## src/rtl/cluster_rate_meter_pkg.sv

```systemverilog
// Shared types and elaboration-time helpers for the cluster rate meter.
// Provides the output-pipeline FSM state enum, the window-length derivation
// and the decade threshold table used by the log bar encoder.
package cluster_rate_pkg;

    typedef enum logic [1:0] {
        ST_COUNT  = 2'd0,
        ST_SCALE  = 2'd1,
        ST_ENCODE = 2'd2
    } meter_state_t;

    // Marker for a threshold outside the rate range; a rate narrower than
    // 64 bits can never reach it.
    localparam logic [63:0] NEVER_MET = {64{1'b1}};

    // Measurement window length in clocks.
    function automatic int unsigned window_len(input int unsigned clk_freq,
                                               input int unsigned speedup);
        return clk_freq >> speedup;
    endfunction

    // Threshold T[k] = 10^k, or NEVER_MET when 10^k does not fit in
    // count_width bits.
    function automatic logic [63:0] threshold(input int k, input int count_width);
        logic [63:0] lim;
        logic [63:0] t;
        logic        over;
        lim  = (count_width >= 64) ? {64{1'b1}} : ((64'd1 << count_width) - 64'd1);
        t    = 64'd1;
        over = 1'b0;
        for (int i = 0; i < k; i++) begin
            if (t > lim / 64'd10) over = 1'b1;
            else                  t    = t * 64'd10;
        end
        threshold = (over || (t > lim)) ? NEVER_MET : t;
    endfunction

endpackage

```

## src/rtl/cluster_rate_meter_if.sv

```systemverilog
// Cluster count in, rate / log bar out, between cluster packer and LED controller.
// Ports: ttc_resync, increment_i (packer -> meter); rate_o, rate_valid_o, bar_o (meter -> LEDs/regs).
// No backpressure: the count is consumed every clock and the outputs are level/pulse signals.
interface cluster_rate_meter_if #(
    parameter int COUNT_WIDTH = 32,
    parameter int INC_WIDTH   = 8,
    parameter int BAR_WIDTH   = 8
);
    logic                   ttc_resync;
    logic [INC_WIDTH-1:0]   increment_i;
    logic [COUNT_WIDTH-1:0] rate_o;
    logic                   rate_valid_o;
    logic [BAR_WIDTH-1:0]   bar_o;

    // master: the side producing cluster counts and consuming the rate
    modport master (
        output ttc_resync,
        output increment_i,
        input  rate_o,
        input  rate_valid_o,
        input  bar_o
    );

    // slave: the rate meter itself
    modport slave (
        input  ttc_resync,
        input  increment_i,
        output rate_o,
        output rate_valid_o,
        output bar_o
    );
endinterface

```

## src/rtl/cluster_rate_meter_log_bar_encoder.sv

```systemverilog
// Rate -> decade level -> thermometer bar, registered; optional peak hold with decay.
// Ports: clock, reset (sync, active-low), en (update strobe), rate (in), bar (out).
// Latency 1 cycle from en; no backpressure. Peak hold: CLUSTER_RATE_METER_PEAK_HOLD_EN.
module log_bar_encoder
    import cluster_rate_pkg::*;
#(
    parameter int COUNT_WIDTH   = 32,
    parameter int BAR_WIDTH     = 8,
    parameter int DECAY_WINDOWS = 4
) (
    input  logic                   clock,
    input  logic                   reset,
    input  logic                   en,
    input  logic [COUNT_WIDTH-1:0] rate,
    output logic [BAR_WIDTH-1:0]   bar
);
    localparam int LVL_W = $clog2(BAR_WIDTH + 1);

    if (DECAY_WINDOWS < 1) begin : g_bad_decay
        $error("DECAY_WINDOWS must be at least 1");
    end

    logic [LVL_W-1:0] level;

    // Count how many decade thresholds the rate reaches.
    always_comb begin
        level = '0;
        for (int k = 0; k < BAR_WIDTH; k++) begin
            if (64'(rate) >= threshold(k, COUNT_WIDTH)) level = level + LVL_W'(1);
        end
    end

    function automatic logic [BAR_WIDTH-1:0] therm(input logic [LVL_W-1:0] n);
        therm = '0;
        for (int i = 0; i < BAR_WIDTH; i++) begin
            if (i < int'(n)) therm[i] = 1'b1;
        end
    endfunction

`ifdef CLUSTER_RATE_METER_PEAK_HOLD_EN
    localparam int DEC_W = $clog2(DECAY_WINDOWS + 1);

    logic [LVL_W-1:0] peak;
    logic [LVL_W-1:0] peak_dec;
    logic [DEC_W-1:0] decay_cnt;

    // One segment down, but never below the live level. Only used when
    // level < peak, so peak is at least 1 here.
    assign peak_dec = ((peak - LVL_W'(1)) > level) ? (peak - LVL_W'(1)) : level;

    always_ff @(posedge clock) begin
        if (!reset) begin
            peak      <= '0;
            decay_cnt <= '0;
            bar       <= '0;
        end else if (en) begin
            if (level >= peak) begin
                peak      <= level;
                decay_cnt <= '0;
                bar       <= therm(level);
            end else if (decay_cnt == DEC_W'(DECAY_WINDOWS - 1)) begin
                peak      <= peak_dec;
                decay_cnt <= '0;
                bar       <= therm(peak_dec);
            end else begin
                decay_cnt <= decay_cnt + DEC_W'(1);
            end
        end
    end
`else
    always_ff @(posedge clock) begin
        if (!reset) begin
            bar <= '0;
        end else if (en) begin
            bar <= therm(level);
        end
    end
`endif

endmodule

```

## src/rtl/cluster_rate_meter.sv

```systemverilog
// Windowed S-bit cluster rate meter: saturating Hz figure plus log LED bar.
// Ports: clock, reset (sync, active-low), bus (slave: resync/increment in, rate/valid/bar out).
// rate_o 1 cycle and bar_o 2 cycles after window end; no backpressure. Option: CLUSTER_RATE_METER_PEAK_HOLD_EN.
module cluster_rate_meter
    import cluster_rate_pkg::*;
#(
    parameter int unsigned CLK_FREQUENCY  = 40079000,
    parameter int unsigned SPEEDUP_FACTOR = 4,
    parameter int          COUNT_WIDTH    = 32,
    parameter int          INC_WIDTH      = 8,
    parameter int          BAR_WIDTH      = 8,
    parameter int          DECAY_WINDOWS  = 4
) (
    input  logic                 clock,
    input  logic                 reset,
    cluster_rate_meter_if.slave  bus
);
    localparam int unsigned      WINDOW   = window_len(CLK_FREQUENCY, SPEEDUP_FACTOR);
    localparam int               WIN_W    = $clog2(WINDOW);
    localparam logic [WIN_W-1:0] WIN_LAST = WIN_W'(WINDOW - 1);

    if (WINDOW < 3) begin : g_bad_window
        $error("measurement window must be at least 3 clocks");
    end
    if (SPEEDUP_FACTOR >= COUNT_WIDTH) begin : g_bad_speedup
        $error("SPEEDUP_FACTOR must be smaller than COUNT_WIDTH");
    end

    meter_state_t               state;
    meter_state_t               state_nxt;
    logic [WIN_W-1:0]           win_cnt;
    logic [COUNT_WIDTH-1:0]     acc;
    logic [COUNT_WIDTH-1:0]     snapshot;
    logic [COUNT_WIDTH-1:0]     rate_q;
    logic                       rate_vld_q;
    logic [BAR_WIDTH-1:0]       bar_q;
    logic [COUNT_WIDTH:0]       acc_sum;
    logic [COUNT_WIDTH-1:0]     acc_sat;
    logic [2*COUNT_WIDTH-1:0]   shifted;
    logic [COUNT_WIDTH-1:0]     rate_sat;
    logic                       window_end;
    logic                       load_rate;
    logic                       encode_en;

    // Extra carry bit detects accumulator overflow; clamp instead of wrap.
    assign acc_sum  = {1'b0, acc} + (COUNT_WIDTH + 1)'(bus.increment_i);
    assign acc_sat  = acc_sum[COUNT_WIDTH] ? '1 : acc_sum[COUNT_WIDTH-1:0];

    // A resync in the last window cycle discards the window: no snapshot.
    assign window_end = (win_cnt == WIN_LAST) && !bus.ttc_resync;

    // Scale to Hz; any bit pushed past the top clamps to full scale.
    assign shifted  = (2 * COUNT_WIDTH)'(snapshot) << SPEEDUP_FACTOR;
    assign rate_sat = (|shifted[2*COUNT_WIDTH-1:COUNT_WIDTH]) ? '1 : shifted[COUNT_WIDTH-1:0];

    // Window counter and accumulator run regardless of the output FSM.
    always_ff @(posedge clock) begin
        if (!reset) begin
            win_cnt  <= '0;
            acc      <= '0;
            snapshot <= '0;
        end else if (bus.ttc_resync) begin
            win_cnt  <= '0;
            acc      <= '0;
        end else if (win_cnt == WIN_LAST) begin
            win_cnt  <= '0;
            acc      <= '0;
            snapshot <= acc_sat;
        end else begin
            win_cnt  <= win_cnt + WIN_W'(1);
            acc      <= acc_sat;
        end
    end

    always_ff @(posedge clock) begin
        if (!reset) state <= ST_COUNT;
        else        state <= state_nxt;
    end

    always_comb begin
        state_nxt = state;
        load_rate = 1'b0;
        encode_en = 1'b0;
        case (state)
            ST_COUNT: begin
                if (window_end) state_nxt = ST_SCALE;
            end
            ST_SCALE: begin
                load_rate = 1'b1;
                state_nxt = ST_ENCODE;
            end
            ST_ENCODE: begin
                encode_en = 1'b1;
                state_nxt = ST_COUNT;
            end
            default: state_nxt = ST_COUNT;
        endcase
    end

    always_ff @(posedge clock) begin
        if (!reset) begin
            rate_q     <= '0;
            rate_vld_q <= 1'b0;
        end else begin
            rate_vld_q <= load_rate;
            if (load_rate) rate_q <= rate_sat;
        end
    end

    log_bar_encoder #(
        .COUNT_WIDTH   (COUNT_WIDTH),
        .BAR_WIDTH     (BAR_WIDTH),
        .DECAY_WINDOWS (DECAY_WINDOWS)
    ) u_encoder (
        .clock (clock),
        .reset (reset),
        .en    (encode_en),
        .rate  (rate_q),
        .bar   (bar_q)
    );

    assign bus.rate_o       = rate_q;
    assign bus.rate_valid_o = rate_vld_q;
    assign bus.bar_o        = bar_q;

endmodule

```

## src/flat_wrapper.sv

```systemverilog
// flat-port wrapper written by rule: the top's interface ports become plain ports
module cluster_rate_meter_flat import cluster_rate_pkg::*;
#(
    parameter int unsigned CLK_FREQUENCY  = 40079000,
    parameter int unsigned SPEEDUP_FACTOR = 4,
    parameter int          COUNT_WIDTH    = 32,
    parameter int          INC_WIDTH      = 8,
    parameter int          BAR_WIDTH      = 8,
    parameter int          DECAY_WINDOWS  = 4
)
  (clock, reset, bus_ttc_resync, bus_increment_i, bus_rate_o, bus_rate_valid_o, bus_bar_o);
  cluster_rate_meter_if #(.COUNT_WIDTH(COUNT_WIDTH), .INC_WIDTH(INC_WIDTH), .BAR_WIDTH(BAR_WIDTH)) bus_i ();
  input  logic clock;
  input  logic reset;
  input wire logic [$bits(bus_i.ttc_resync)-1:0] bus_ttc_resync;
  input wire logic [$bits(bus_i.increment_i)-1:0] bus_increment_i;
  output wire logic [$bits(bus_i.rate_o)-1:0] bus_rate_o;
  output wire logic [$bits(bus_i.rate_valid_o)-1:0] bus_rate_valid_o;
  output wire logic [$bits(bus_i.bar_o)-1:0] bus_bar_o;
  assign bus_i.ttc_resync = bus_ttc_resync;
  assign bus_i.increment_i = bus_increment_i;
  assign bus_rate_o = bus_i.rate_o;
  assign bus_rate_valid_o = bus_i.rate_valid_o;
  assign bus_bar_o = bus_i.bar_o;
  cluster_rate_meter #(.CLK_FREQUENCY(CLK_FREQUENCY), .SPEEDUP_FACTOR(SPEEDUP_FACTOR), .COUNT_WIDTH(COUNT_WIDTH), .INC_WIDTH(INC_WIDTH), .BAR_WIDTH(BAR_WIDTH), .DECAY_WINDOWS(DECAY_WINDOWS)) u_core (.clock(clock), .reset(reset), .bus(bus_i));
endmodule
```

## config.mk

```make
export PLATFORM = asap7
export DESIGN_NAME = cluster_rate_meter_flat
export DESIGN_NICKNAME = d
export VERILOG_FILES = /design/src/rtl/cluster_rate_meter_pkg.sv /design/src/rtl/cluster_rate_meter_if.sv /design/src/rtl/cluster_rate_meter_log_bar_encoder.sv /design/src/rtl/cluster_rate_meter.sv /design/src/flat_wrapper.sv
export SDC_FILE = /design/constraint.sdc
export NUM_CORES = 1
export LEC_CHECK = 0
export ABC_AREA = 1
export BUFFER_PORTS_ARGS = -buffer_cell BUFx4_ASAP7_75t_R
export CAP_MARGIN = 10
export CORE_MARGIN = 1
export CORE_UTILIZATION = 40
export CORNER = BC
export CTS_CLUSTER_SIZE = 12
export DETAILED_ROUTE_END_ITERATION = 10
export GPL_ROUTABILITY_DRIVEN = 0
export PLACE_DENSITY = 0.62
export SETUP_SLACK_MARGIN = 50.0
export SKIP_LAST_GASP = 1
export SLEW_MARGIN = 10
export SYNTH_ARGS = -nofsm -noshare
export SYNTH_HDL_FRONTEND = slang
export SYNTH_SLANG_ARGS = --single-unit
```

## constraint.sdc

```tcl
# times in ps, capacitances in fF
create_clock -name clock -period 563 [get_ports clock]
set_clock_uncertainty 15 [all_clocks]
set_input_delay 112.6 -clock clock [delete_from_list [all_inputs] [get_ports clock]]
set_output_delay 112.6 -clock clock [all_outputs]
set_load 3 [all_outputs]
```

==> qor.txt, run 1 <==
Slew Viols, Final -> 0
Filler cells -> 1344
TritonCTS clock tree -> done
Net Sw Frac -> 23.13%
Setup crit start kind -> input pin
mapped cell area -> 105.7 um^2
peak supply drop -> 2.618 mV
Detailed Place HPWL -> 1.489 mm
post-synthesis compound-gate area fraction -> 22.94%
worst rel slew slack -> 37.82%
Hold Crit Class -> reg -> reg
most common cell after layout, fill and taps aside -> INVx1
crit-path cells -> BUFx4, INVx1, FAx1, NAND2x2, AOI21x1, NAND2x2, NAND2x2, AND3x1, BUFx6f, NOR3x1, AOI21x1
register bit total from synthesis -> 125
P_int -> 0.0006037 W
routed via count -> 6787
Area Growth Syn to Fin -> 10.68%
Mapped Cells -> 885
TritonRoute pass-1 iters -> 3
Power Dens Cells -> 6715 mW/mm^2
top cells by area, synth -> DFFHQNx1, NOR2x1, AOI21x1
outcome -> finished, final reports clean
setup bufs post-CTS -> 0
Ys Warns -> 1
# DRC -> 0
Worst Hold Launch -> u_core.win_cnt[19]
Yosys top cell area share -> 34.49%
pin count of the biggest net entering global routing -> 59
drt wl/cell -> 1.836 um
Clock power frac -> 49.7%
post-synthesis simple-gate area fraction -> 29.31%
syn nets -> 897
clock buffer depth -> 2
Worst EP arrival -> 385 ps
Clk Latency, worst-skew pair -> 63 ps
CTS clk-pin slew, worst paths -> 11 ps
Finished Core Util -> 45.33%
Period minus WS final -> 356.5 ps
Post-Syn Area per Cell -> 0.1194 um^2
Initial Util -> 40.95%
Reg power frac -> 43.4%
main combinational cell family by area after synthesis -> simple AND/OR/NAND/NOR gates
setup TNS -> 0 ps
CP Max Fanout -> 16
vias in the first global route -> 6327
root buffer cell -> BUFx4
Worst setup EP type -> flop
Antenna diodes -> 0
Vert. Die Dim -> 18.26 um
GRT overflow -> 0
Vias/cell -> 6.433
DR iter-0 viols -> 62
Worst Path Class, Setup -> in -> reg
Chip Width -> 18.26 um
XOR/XNOR Fraction of Synth Area -> 3.187%
num rows -> 59
final setup vio count -> 0
Worst EP required -> 592 ps
unrepaired setup endpoints after global routing -> no
Sw Pwr -> 0.0001816 W
CP max stage cell -> AND3x1
synth unique cells -> 31
Port Buffer Count -> 51
Leakage -> 78.06 nW
commonest cells after routing, fill and taps aside -> INVx1, DFFHQNx1, NOR2x1, AOI21x1, NAND2x1
Final Hold Viols -> 0
Ports -> 52
Setup crit start -> bus_increment_i[1]
post-synthesis adder-cell area fraction -> 0.1931%
cell taking the most area after synthesis -> DFFHQNx1
R2R Setup Slk -> 225 ps
first-pass GRT wire length -> 3.136 mm
WL final -> 1.937 mm
H-tree Lvls -> 4
Hold Buf Count CTS -> 0
CTS-repair resized insts -> 0
worst r2r src -> u_core.acc[0]
post-route ant nets -> 0
register area share after synthesis -> 34.49%
Worst-Margin Slew -> 199.0 ps
period utilization -> 63.32%
most used cell, CP -> NAND2x2
slowest stage delay, CP -> 68 ps
Max Clk Rate -> 2805 MHz
layout cell share with drive strength beyond 1 -> 23.48%
Core Region -> 258.1 um^2
clock sink count -> 125
total CTS buffers -> 17
# nets final -> 936
Logic pwr share -> 6.9%
die area -> 333.2 um^2
GRT Util Overall -> 7.223%
total of max-cap violations -> 0
-- layer usage --
layer / GRT usage (%) / share of wire [%] / routed length [um] / vias to the layer above
M4: 2.121 / 5.4 / 104 / 28
M6: 0 / 0 / 0 / 0
M1: - / - / - / 2894
M7: 0 / 0 / 0 / -
M5: 1.535 / 1.6 / 31 / 0
M3: 13.23 / 45 / 878 / 213
M2: 18.51 / 48 / 923 / 3652
-- final cells by class --
cell class | count | area [um^2] | area share (%)
well taps | 118 | 3.441 | 2.942
inverters | 161 | 7.173 | 6.132
flip-flops and latches | 125 | 36.45 | 31.16
multi-input cells | 563 | 58.80 | 50.27
clock inverters | 6 | 0.5395 | 0.4612
clock buffers | 26 | 4.870 | 4.163
repair buffers | 56 | 5.701 | 4.874
-- worst paths after layout --
path	endpoint	cells past startpoint
setup / recovery	u_core.snapshot[21]	11
setup reg to reg	u_core.snapshot[21]	11
hold / removal	u_core.win_cnt[19]	1
hold reg to reg	u_core.win_cnt[19]	1
-- registers in the layout, indices dropped and copies added, names as in the netlist --
| name | cells |
|---|---|
| u_core.acc | 32 |
| u_core.bus.rate_o | 29 |
| u_core.bus.rate_valid_o | 1 |
| u_core.snapshot | 32 |
| u_core.state | 2 |
| u_core.u_encoder.bar | 7 |
| u_core.win_cnt | 22 |
-- through the flow --
step	hold WS, ps	instance area [um^2]	setup WS, ps	total power [W]	cells
finish	24.76	117.0	206.5	0.0007854	1055
detailed placement	24.60	111.6	150.2	0.0004058	1023
global route	25.68	117.0	197.1	0.0008027	1055
global placement	24.37	111.6	153.7	0.0004059	1023
floorplan	22.35	105.7	239.0	0.0003987	885
CTS	24.89	117.0	209.2	0.0007901	1055
-- worst max-delay path, delay by kind of cell --
kind / cells / cell delay, ps
buf+inv: 3 / 65
simple gates: 5 / 136
fa+ha+maj: 1 / 29
compound gates: 2 / 35
-- synthesized netlist by cell type --
master      n
NAND2x1    73
DFFHQNx1  125
OR4x1      10
BUFx12f     3
NOR2x1    112
AO221x1     1
XNOR2x2     8
INVx3       1
NAND3x1    16
AO21x1     19
AND4x1     10
NAND2x2     4
NOR2x2      4
NOR3x1      9
OAI22x1     1
INVx8       1
AND3x1     42
FAx1        1
BUFx2      32
AND5x1      4
AOI21x1    75
AOI221x1    2
OA21x2     63
OR2x2       4
XOR2x2     13
INVx1     159
AND2x2     34
AOI22x1     2
OR5x1       1
BUFx6f      1
OAI21x1    55
-- cells by family (layout without fill, tap and decap cells) --
| family | after synthesis | after routing |
|---|---|---|
| adder cells (fa/ha/maj) | 1 | 1 |
| XOR/XNOR | 21 | 21 |
| flip-flops | 125 | 125 |
| AND/OR/NAND/NOR | 323 | 323 |
| AO/OA/AOI/OAI | 218 | 218 |
| buffers and inverters | 197 | 249 |
-- power groups by stage --
stage / sequential [W] / clock [W] / combinational [W]
2_1_floorplan: 0.000351 / 0 / 0.0000477
3_3_place_gp: 0.000351 / 0 / 0.0000545
3_5_place_dp: 0.000351 / 0 / 0.0000546
4_1_cts: 0.000341 / 0.000394 / 0.0000547
5_1_grt: 0.000341 / 0.000405 / 0.0000565
6_report: 0.000341 / 0.000390 / 0.0000542
Power figures use the tool's default switching activity.
==> run 2: changes to the inputs <==
--- a/config.mk
+++ b/config.mk
@@ -14,7 +14,7 @@
 export CTS_CLUSTER_SIZE = 12
 export DETAILED_ROUTE_END_ITERATION = 10
 export GPL_ROUTABILITY_DRIVEN = 0
-export PLACE_DENSITY = 0.62
+export PLACE_DENSITY = 0.64
 export SETUP_SLACK_MARGIN = 50.0
 export SKIP_LAST_GASP = 1
 export SLEW_MARGIN = 10
==> constraint.sdc (replaced) <==
# times in ps, capacitances in fF
create_clock -name clock -period 290 [get_ports clock]
set_clock_uncertainty 15 [all_clocks]
set_input_delay 58 -clock clock [delete_from_list [all_inputs] [get_ports clock]]
set_output_delay 58 -clock clock [all_outputs]
set_load 3 [all_outputs]
==> qor.txt, run 2 (synthesized netlist as in run 1, its figures left out) <==
GR Util M3 -> 13.06% (-0.17 points)
Hold Crit Class -> in -> reg
worst reg2reg path endpoint -> u_core.snapshot[18]
CP max stage cell -> DFFHQNx1
routed via count -> 6920 (+2.0%)
total CTS buffers -> 17 (unchanged)
setup TNS -> 0 ps (unchanged)
clock buffer depth -> 2 (unchanged)
Worst EP required -> 324 ps (-268 ps)
DR iter-0 viols -> 88 (+42%)
Worst-Margin Slew -> 131.8 ps (-67.18 ps)
drt wl/cell -> 1.758 um (-4.3%)
commonest cells after routing, fill and taps aside -> INVx1, DFFHQNx1, NOR2x1, AOI21x1, NAND2x1
Worst Path Class, Setup -> reg -> reg
layout cell share with drive strength beyond 1 -> 27.82% (+4.3 points)
M2 GRT Util -> 17.98% (-0.53 points)
Port Buffer Count -> 51 (unchanged)
clock sink count -> 125 (unchanged)
worst rel slew slack -> 58.82% (+21 points)
Worst Hold Launch -> reset
Leakage -> 83.97 nW (+7.6%)
Power Dens Cells -> 12950 mW/mm^2 (+93%)
Worst EP arrival -> 277 ps (-109 ps)
Worst setup EP type -> flop
unrepaired setup endpoints after global routing -> yes
Antenna diodes -> 0 (unchanged)
Area Growth Syn to Fin -> 14.94%
most used cell, CP -> NAND2x2
Chip Width -> 18.26 um (unchanged)
# nets final -> 969 (+3.5%)
final setup vio count -> 0 (unchanged)
dpl ws -> 4.515 ps (-145.7 ps)
CTS clk-pin slew, worst paths -> 11 ps (about the same)
# DRC -> 0 (unchanged)
Max Clk Rate -> 4130 MHz
worst r2r src -> u_core.acc[0]
crit-path leading delay family -> simple AND/OR/NAND/NOR gates
outcome -> finished, final reports clean
Hold Path End -> u_core.u_encoder.bar[6]
Vert. Die Dim -> 18.26 um (unchanged)
Setup crit start kind -> flop
root buffer cell -> BUFx4
WL final -> 1.907 mm (-1.5%)
most common cell after layout, fill and taps aside -> INVx1
hold path depth -> 3 (+2)
peak supply drop -> 7.034 mV (+170%)
Top Usage Layer GRT -> M2
Clk Latency, worst-skew pair -> 64 ps (about the same)
GRT Util Overall -> 7.126% (-0.098 points)
TritonCTS clock tree -> done
Final Hold Viols -> 0 (unchanged)
CP Max Fanout -> 8 (-8)
crit-path cells -> INVx2, NAND2x2, FAx1, NAND2x2, AOI21x1, NAND2x2, NAND2x2, AND3x4, BUFx6f, NOR3x1, AOI21x1
post-route ant nets -> 0 (unchanged)
Detailed Place HPWL -> 1.443 mm (-3.1%)
GR M4 Demand/Resource -> 2.155% (+0.035 points)
vias in the first global route -> 6400 (+1.2%)
Core Region -> 258.1 um^2 (unchanged)
Ports -> 52 (unchanged)
final worst setup slack -> 47.86 ps (-158.6 ps)
H-tree Lvls -> 4 (unchanged)
TritonRoute pass-1 iters -> 4 (+1)
total of max-cap violations -> 0 (unchanged)
Initial Util -> 40.95% (unchanged)
R2R Setup Slk -> 48 ps (-177 ps)
first-pass GRT wire length -> 3.135 mm (about the same)
GRT overflow -> 0 (unchanged)
Period minus WS final -> 242.1 ps
Vias/cell -> 6.378 (-0.86%)
pin count of the biggest net entering global routing -> 66 (+12%)
period utilization -> 83.50%
slowest stage delay, CP -> 38 ps (-31 ps)
die area -> 333.2 um^2 (unchanged)
Worst Reg-to-Reg Cells -> 11 (unchanged)
Buf/Inv on CP -> 2 (-1)
Slew Viols, Final -> 0 (unchanged)
num rows -> 59 (unchanged)
## run 2: changes by cell type in the layout (fill, tap and decap cells not counted), moves of 3 or more
cell / delta
NAND2x1: -3
NAND2x2: +3
NOR2x1: -5
DFFHQNx1: -3
BUFx6f: +9
NOR2x2: +5
INVx2: +5
INVx1: -6
DFFHQNx2: +3
BUFx3: +24
## run 2: routing by layer
| metal | wire [um] | part of all wire [%] |
|---|---|---|
| M3 | 884 | 46 |
| M7 | 0 | 0 |
| M2 | 868 | 46 |
| M6 | 0 | 0 |
| M4 | 117 | 6.1 |
| M5 | 37 | 1.9 |
## run 2: worst max-delay path by stage
stage                             from                  end  slack (ps)  cells after the start
finish                   u_core.acc[0]  u_core.snapshot[18]          48                     11
global route             u_core.acc[0]  u_core.snapshot[12]          40                     13
CTS                      u_core.acc[0]  u_core.snapshot[21]          48                     11
detailed placement  bus_increment_i[0]  u_core.snapshot[28]           5                     13
global placement    bus_increment_i[0]  u_core.snapshot[28]           7                     13
floorplan           bus_increment_i[0]   u_core.snapshot[0]          25                     11
## run 2: area by class of cell
class                   count  area, um^2
well taps                 118       3.441
flip-flops and latches    125       36.49
clock buffers              27       5.438
fillers                  1301       136.6
repair buffers             89       9.113
clock inverters             2      0.1458
inverters                 161       7.275
multi-input cells         563       59.57
## run 2: metrics by stage
| stage | cell area, um^2 | power, W | std cells | utilization, % | hold slack [ps] |
|---|---|---|---|---|---|
| floorplan | 105.8 | 0.0007740 | 885 | - | 22.35 |
| global placement | 112.6 | 0.0007907 | 1030 | 43.63 | 23.80 |
| detailed placement | 112.6 | 0.0007908 | 1030 | 43.63 | 24.08 |
| CTS | 119.6 | 0.001572 | 1070 | 46.34 | 20.19 |
| global route | 121.5 | 0.001610 | 1085 | 47.07 | 20.61 |
| finish | 121.5 | 0.001573 | 1085 | 47.07 | 22.54 |
## run 2: timing repair
item                       4_1_cts  5_1_grt
gates resized for setup         17       11
hold buffers                     0        0
cloned                           1        1
pin swaps                       16       15
setup endpoints to repair       69       70
setup buffers                   10       14
## run 2: power breakdown
group	switching (W)	total, W	internal, W	leakage, nW
clock network	0.000265	0.000788	0.000523	5.25
logic	0.0000703	0.000122	0.0000519	58.0
registers	0.00000488	0.000662	0.000657	20.7
## run 2: worst register-to-register path: cells and delay by family, from the launching register on
family / cells / stage delay (ps)
compound gates: 2 / 27
fa+ha+maj: 1 / 28
buf+inv: 2 / 30
flops: 1 / 38
simple gates: 6 / 93
==> run 3: changes to the inputs <==
--- a/config.mk
+++ b/config.mk
@@ -14,7 +14,7 @@
 export CTS_CLUSTER_SIZE = 12
 export DETAILED_ROUTE_END_ITERATION = 10
 export GPL_ROUTABILITY_DRIVEN = 0
-export PLACE_DENSITY = 0.64
+export PLACE_DENSITY = 0.62
 export SETUP_SLACK_MARGIN = 50.0
 export SKIP_LAST_GASP = 1
 export SLEW_MARGIN = 10
==> constraint.sdc (replaced) <==
# times in ps, capacitances in fF
create_clock -name clock -period 252 [get_ports clock]
set_clock_uncertainty 15 [all_clocks]
set_input_delay 50.4 -clock clock [delete_from_list [all_inputs] [get_ports clock]]
set_output_delay 50.4 -clock clock [all_outputs]
set_load 3 [all_outputs]
==> qor.txt, run 3 (synthesized netlist as in run 1, its figures left out) <==
post-route ant nets -> 0 (unchanged)
Clk Latency, worst-skew pair -> 62 ps (-3 ps)
CTS clk-pin slew, worst paths -> 11 ps (about the same)
crit-path cells -> INVx2, NAND2x2, FAx1, NAND2x2, AOI21x1, NAND2x2, BUFx6f, AOI21x1, BUFx3, AO21x1, AOI21x1, AOI21x1
drt wl/cell -> 1.711 um (-2.7%)
Core Region -> 258.1 um^2 (unchanged)
M2 GRT Util -> 18.65% (+0.67 points)
pin count of the biggest net entering global routing -> 66 (unchanged)
Setup crit start kind -> flop
Initial Util -> 40.95% (unchanged)
GRT Util Overall -> 7.397% (+0.27 points)
vias in the first global route -> 6680 (+4.4%)
Vert. Die Dim -> 18.26 um (unchanged)
die area -> 333.2 um^2 (unchanged)
worst rel slew slack -> 61.58% (+2.8 points)
TritonRoute pass-1 iters -> 2 (-2)
Detailed Place HPWL -> 1.470 mm (+1.9%)
Antenna diodes -> 0 (unchanged)
WL M4 -> 104 um (-11%)
period utilization -> 95.57% (+12 points)
Area Growth Syn to Fin -> 24.40%
WL final -> 2.000 mm (+4.9%)
clock sink count -> 125 (unchanged)
# DRC -> 0 (unchanged)
Port Buffer Count -> 51 (unchanged)
TritonCTS clock tree -> done
Chip Width -> 18.26 um (unchanged)
Seq. cell area -> 36.54 um^2 (+0.12%)
unrepaired setup endpoints after global routing -> yes
Finished Core Util -> 50.95% (+3.9 points)
total CTS buffers -> 17 (unchanged)
Final Hold Viols -> 0 (unchanged)
routed via count -> 7288 (+5.3%)
GR Util M3 -> 13.85% (+0.79 points)
Max Clk Rate -> 4152 MHz (+0.54%)
slowest stage delay, CP -> 38 ps (about the same)
Worst EP required -> 287 ps (-38 ps)
most common cell after layout, fill and taps aside -> INVx1
total of max-cap violations -> 0 (unchanged)
Power Dens Cells -> 13790 mW/mm^2 (+6.5%)
CP Max Fanout -> 5 (-3)
H-tree Lvls -> 4 (unchanged)
multi-input gate area in the final layout -> 60.30 um^2 (+1.2%)
CP max stage cell -> DFFHQNx1
DR iter-0 viols -> 83 (-5.7%)
power consumption -> 0.001813 W (+15%)
final cell count without fillers -> 1169 (+7.7%)
first-pass GRT wire length -> 3.249 mm (+3.6%)
final setup vio count -> 0 (unchanged)
DRT M2 WL -> 934 um (+7.6%)
Ports -> 52 (unchanged)
placed insts -> 1075 (+4.4%)
Hold Slack -> 14.36 ps (-8.178 ps)
Period minus WS final -> 240.8 ps (-1.309 ps)
layout cell share with drive strength beyond 1 -> 35.78% (+8.0 points)
outcome -> finished, final reports clean
commonest cells after routing, fill and taps aside -> INVx1, DFFHQNx1, BUFx3, NOR2x1, AOI21x1
Filler cells -> 1297 (-0.31%)
most used cell, CP -> AOI21x1
clock buffer depth -> 2 (unchanged)
Top Usage Layer GRT -> M2
GR M4 Demand/Resource -> 2.086% (-0.069 points)
Worst-Margin Slew -> 122.9 ps (-8.855 ps)
# nets final -> 1054 (+8.8%)
Vias/cell -> 6.234 (-2.2%)
DR WL M3 -> 928 um (+5.0%)
Worst EP arrival -> 275 ps (about the same)
Hold Crit Class -> in -> reg
Slew Viols, Final -> 0 (unchanged)
root buffer cell -> BUFx4
num rows -> 59 (unchanged)
peak supply drop -> 5.829 mV (-17%)
Leakage -> 98.71 nW (+18%)
Worst Path Class, Setup -> reg -> reg
GRT overflow -> 0 (unchanged)
Worst setup EP type -> flop
-- run 3: cell count changes in the layout (fill, tap and decap cells not counted), moves of 3 or more --
cell	previous run	this run
BUFx3	28	103
BUFx4	52	29
BUFx4f	3	20
INVx1	153	143
INVx2	5	15
BUFx6f	10	18
BUFx12f	0	5
NOR2x1	107	102
NOR2x2	9	14
DFFHQNx1	122	119
DFFHQNx2	3	6
NAND2x1	70	67
NAND2x2	7	10
-- run 3: routing by layer --
layer	vias up	part of all wire, %
M3	215	46
M5	0	1.6
M7	-	0
M4	35	5.2
M6	0	0
M1	3123	-
M2	3915	47
-- run 3: report_power, final --
| part | internal, W | leakage [nW] | total [W] | switching (W) |
|---|---|---|---|---|
| combinational | 0.0000724 | 72.7 | 0.000158 | 0.0000859 |
| sequential | 0.000756 | 20.9 | 0.000761 | 0.00000506 |
| clock | 0.000588 | 5.15 | 0.000893 | 0.000305 |
-- run 3: cell type report --
type                       count  area share, %
clock inverter                 2         0.1331
clock buffer                  26          4.014
timing repair buffer         174          13.93
sequential                   125          27.79
tap                          118          2.617
multi-input combinational    563          45.86
inverter                     161          5.655
-- run 3: final timing paths --
| check | start | cells after the start | slack, ps | to |
|---|---|---|---|---|
| worst min-delay path | reset | 3 | 14 | u_core.u_encoder.bar[6] |
| worst min register to register | u_core.win_cnt[19] | 1 | 24 | u_core.win_cnt[19] |
| worst max-delay path | u_core.acc[0] | 12 | 11 | u_core.snapshot[22] |
| worst max register to register | u_core.acc[0] | 12 | 11 | u_core.snapshot[22] |
-- run 3: metrics by stage --
step	setup TNS, ps	cell area (um^2)	setup slack, ps
6_report	0	131.5	11.17
5_1_grt	0	131.5	1.171
4_1_cts	0	128.7	12.13
3_5_place_dp	-509.2	116.9	-17.01
3_3_place_gp	-495.5	116.9	-16.10
2_1_floorplan	-112.6	105.9	-4.760
-- run 3: timing repair --
item | 4_1_cts | 5_1_grt
gates cloned | 3 | 0
setup buffers | 40 | 23
resized for setup | 62 | 28
hold buffers | 0 | 0
pin swaps | 30 | 21
setup endpoints to repair | 102 | 108
-- run 3: worst max-delay path: cells and delay by family, from the launching register on --
kind	cells	cell delay, ps
AO/OA/AOI/OAI	5	72
adder cells (fa/ha/maj)	1	27
buffers and inverters	3	45
flip-flops	1	38
AND/OR/NAND/NOR	3	30
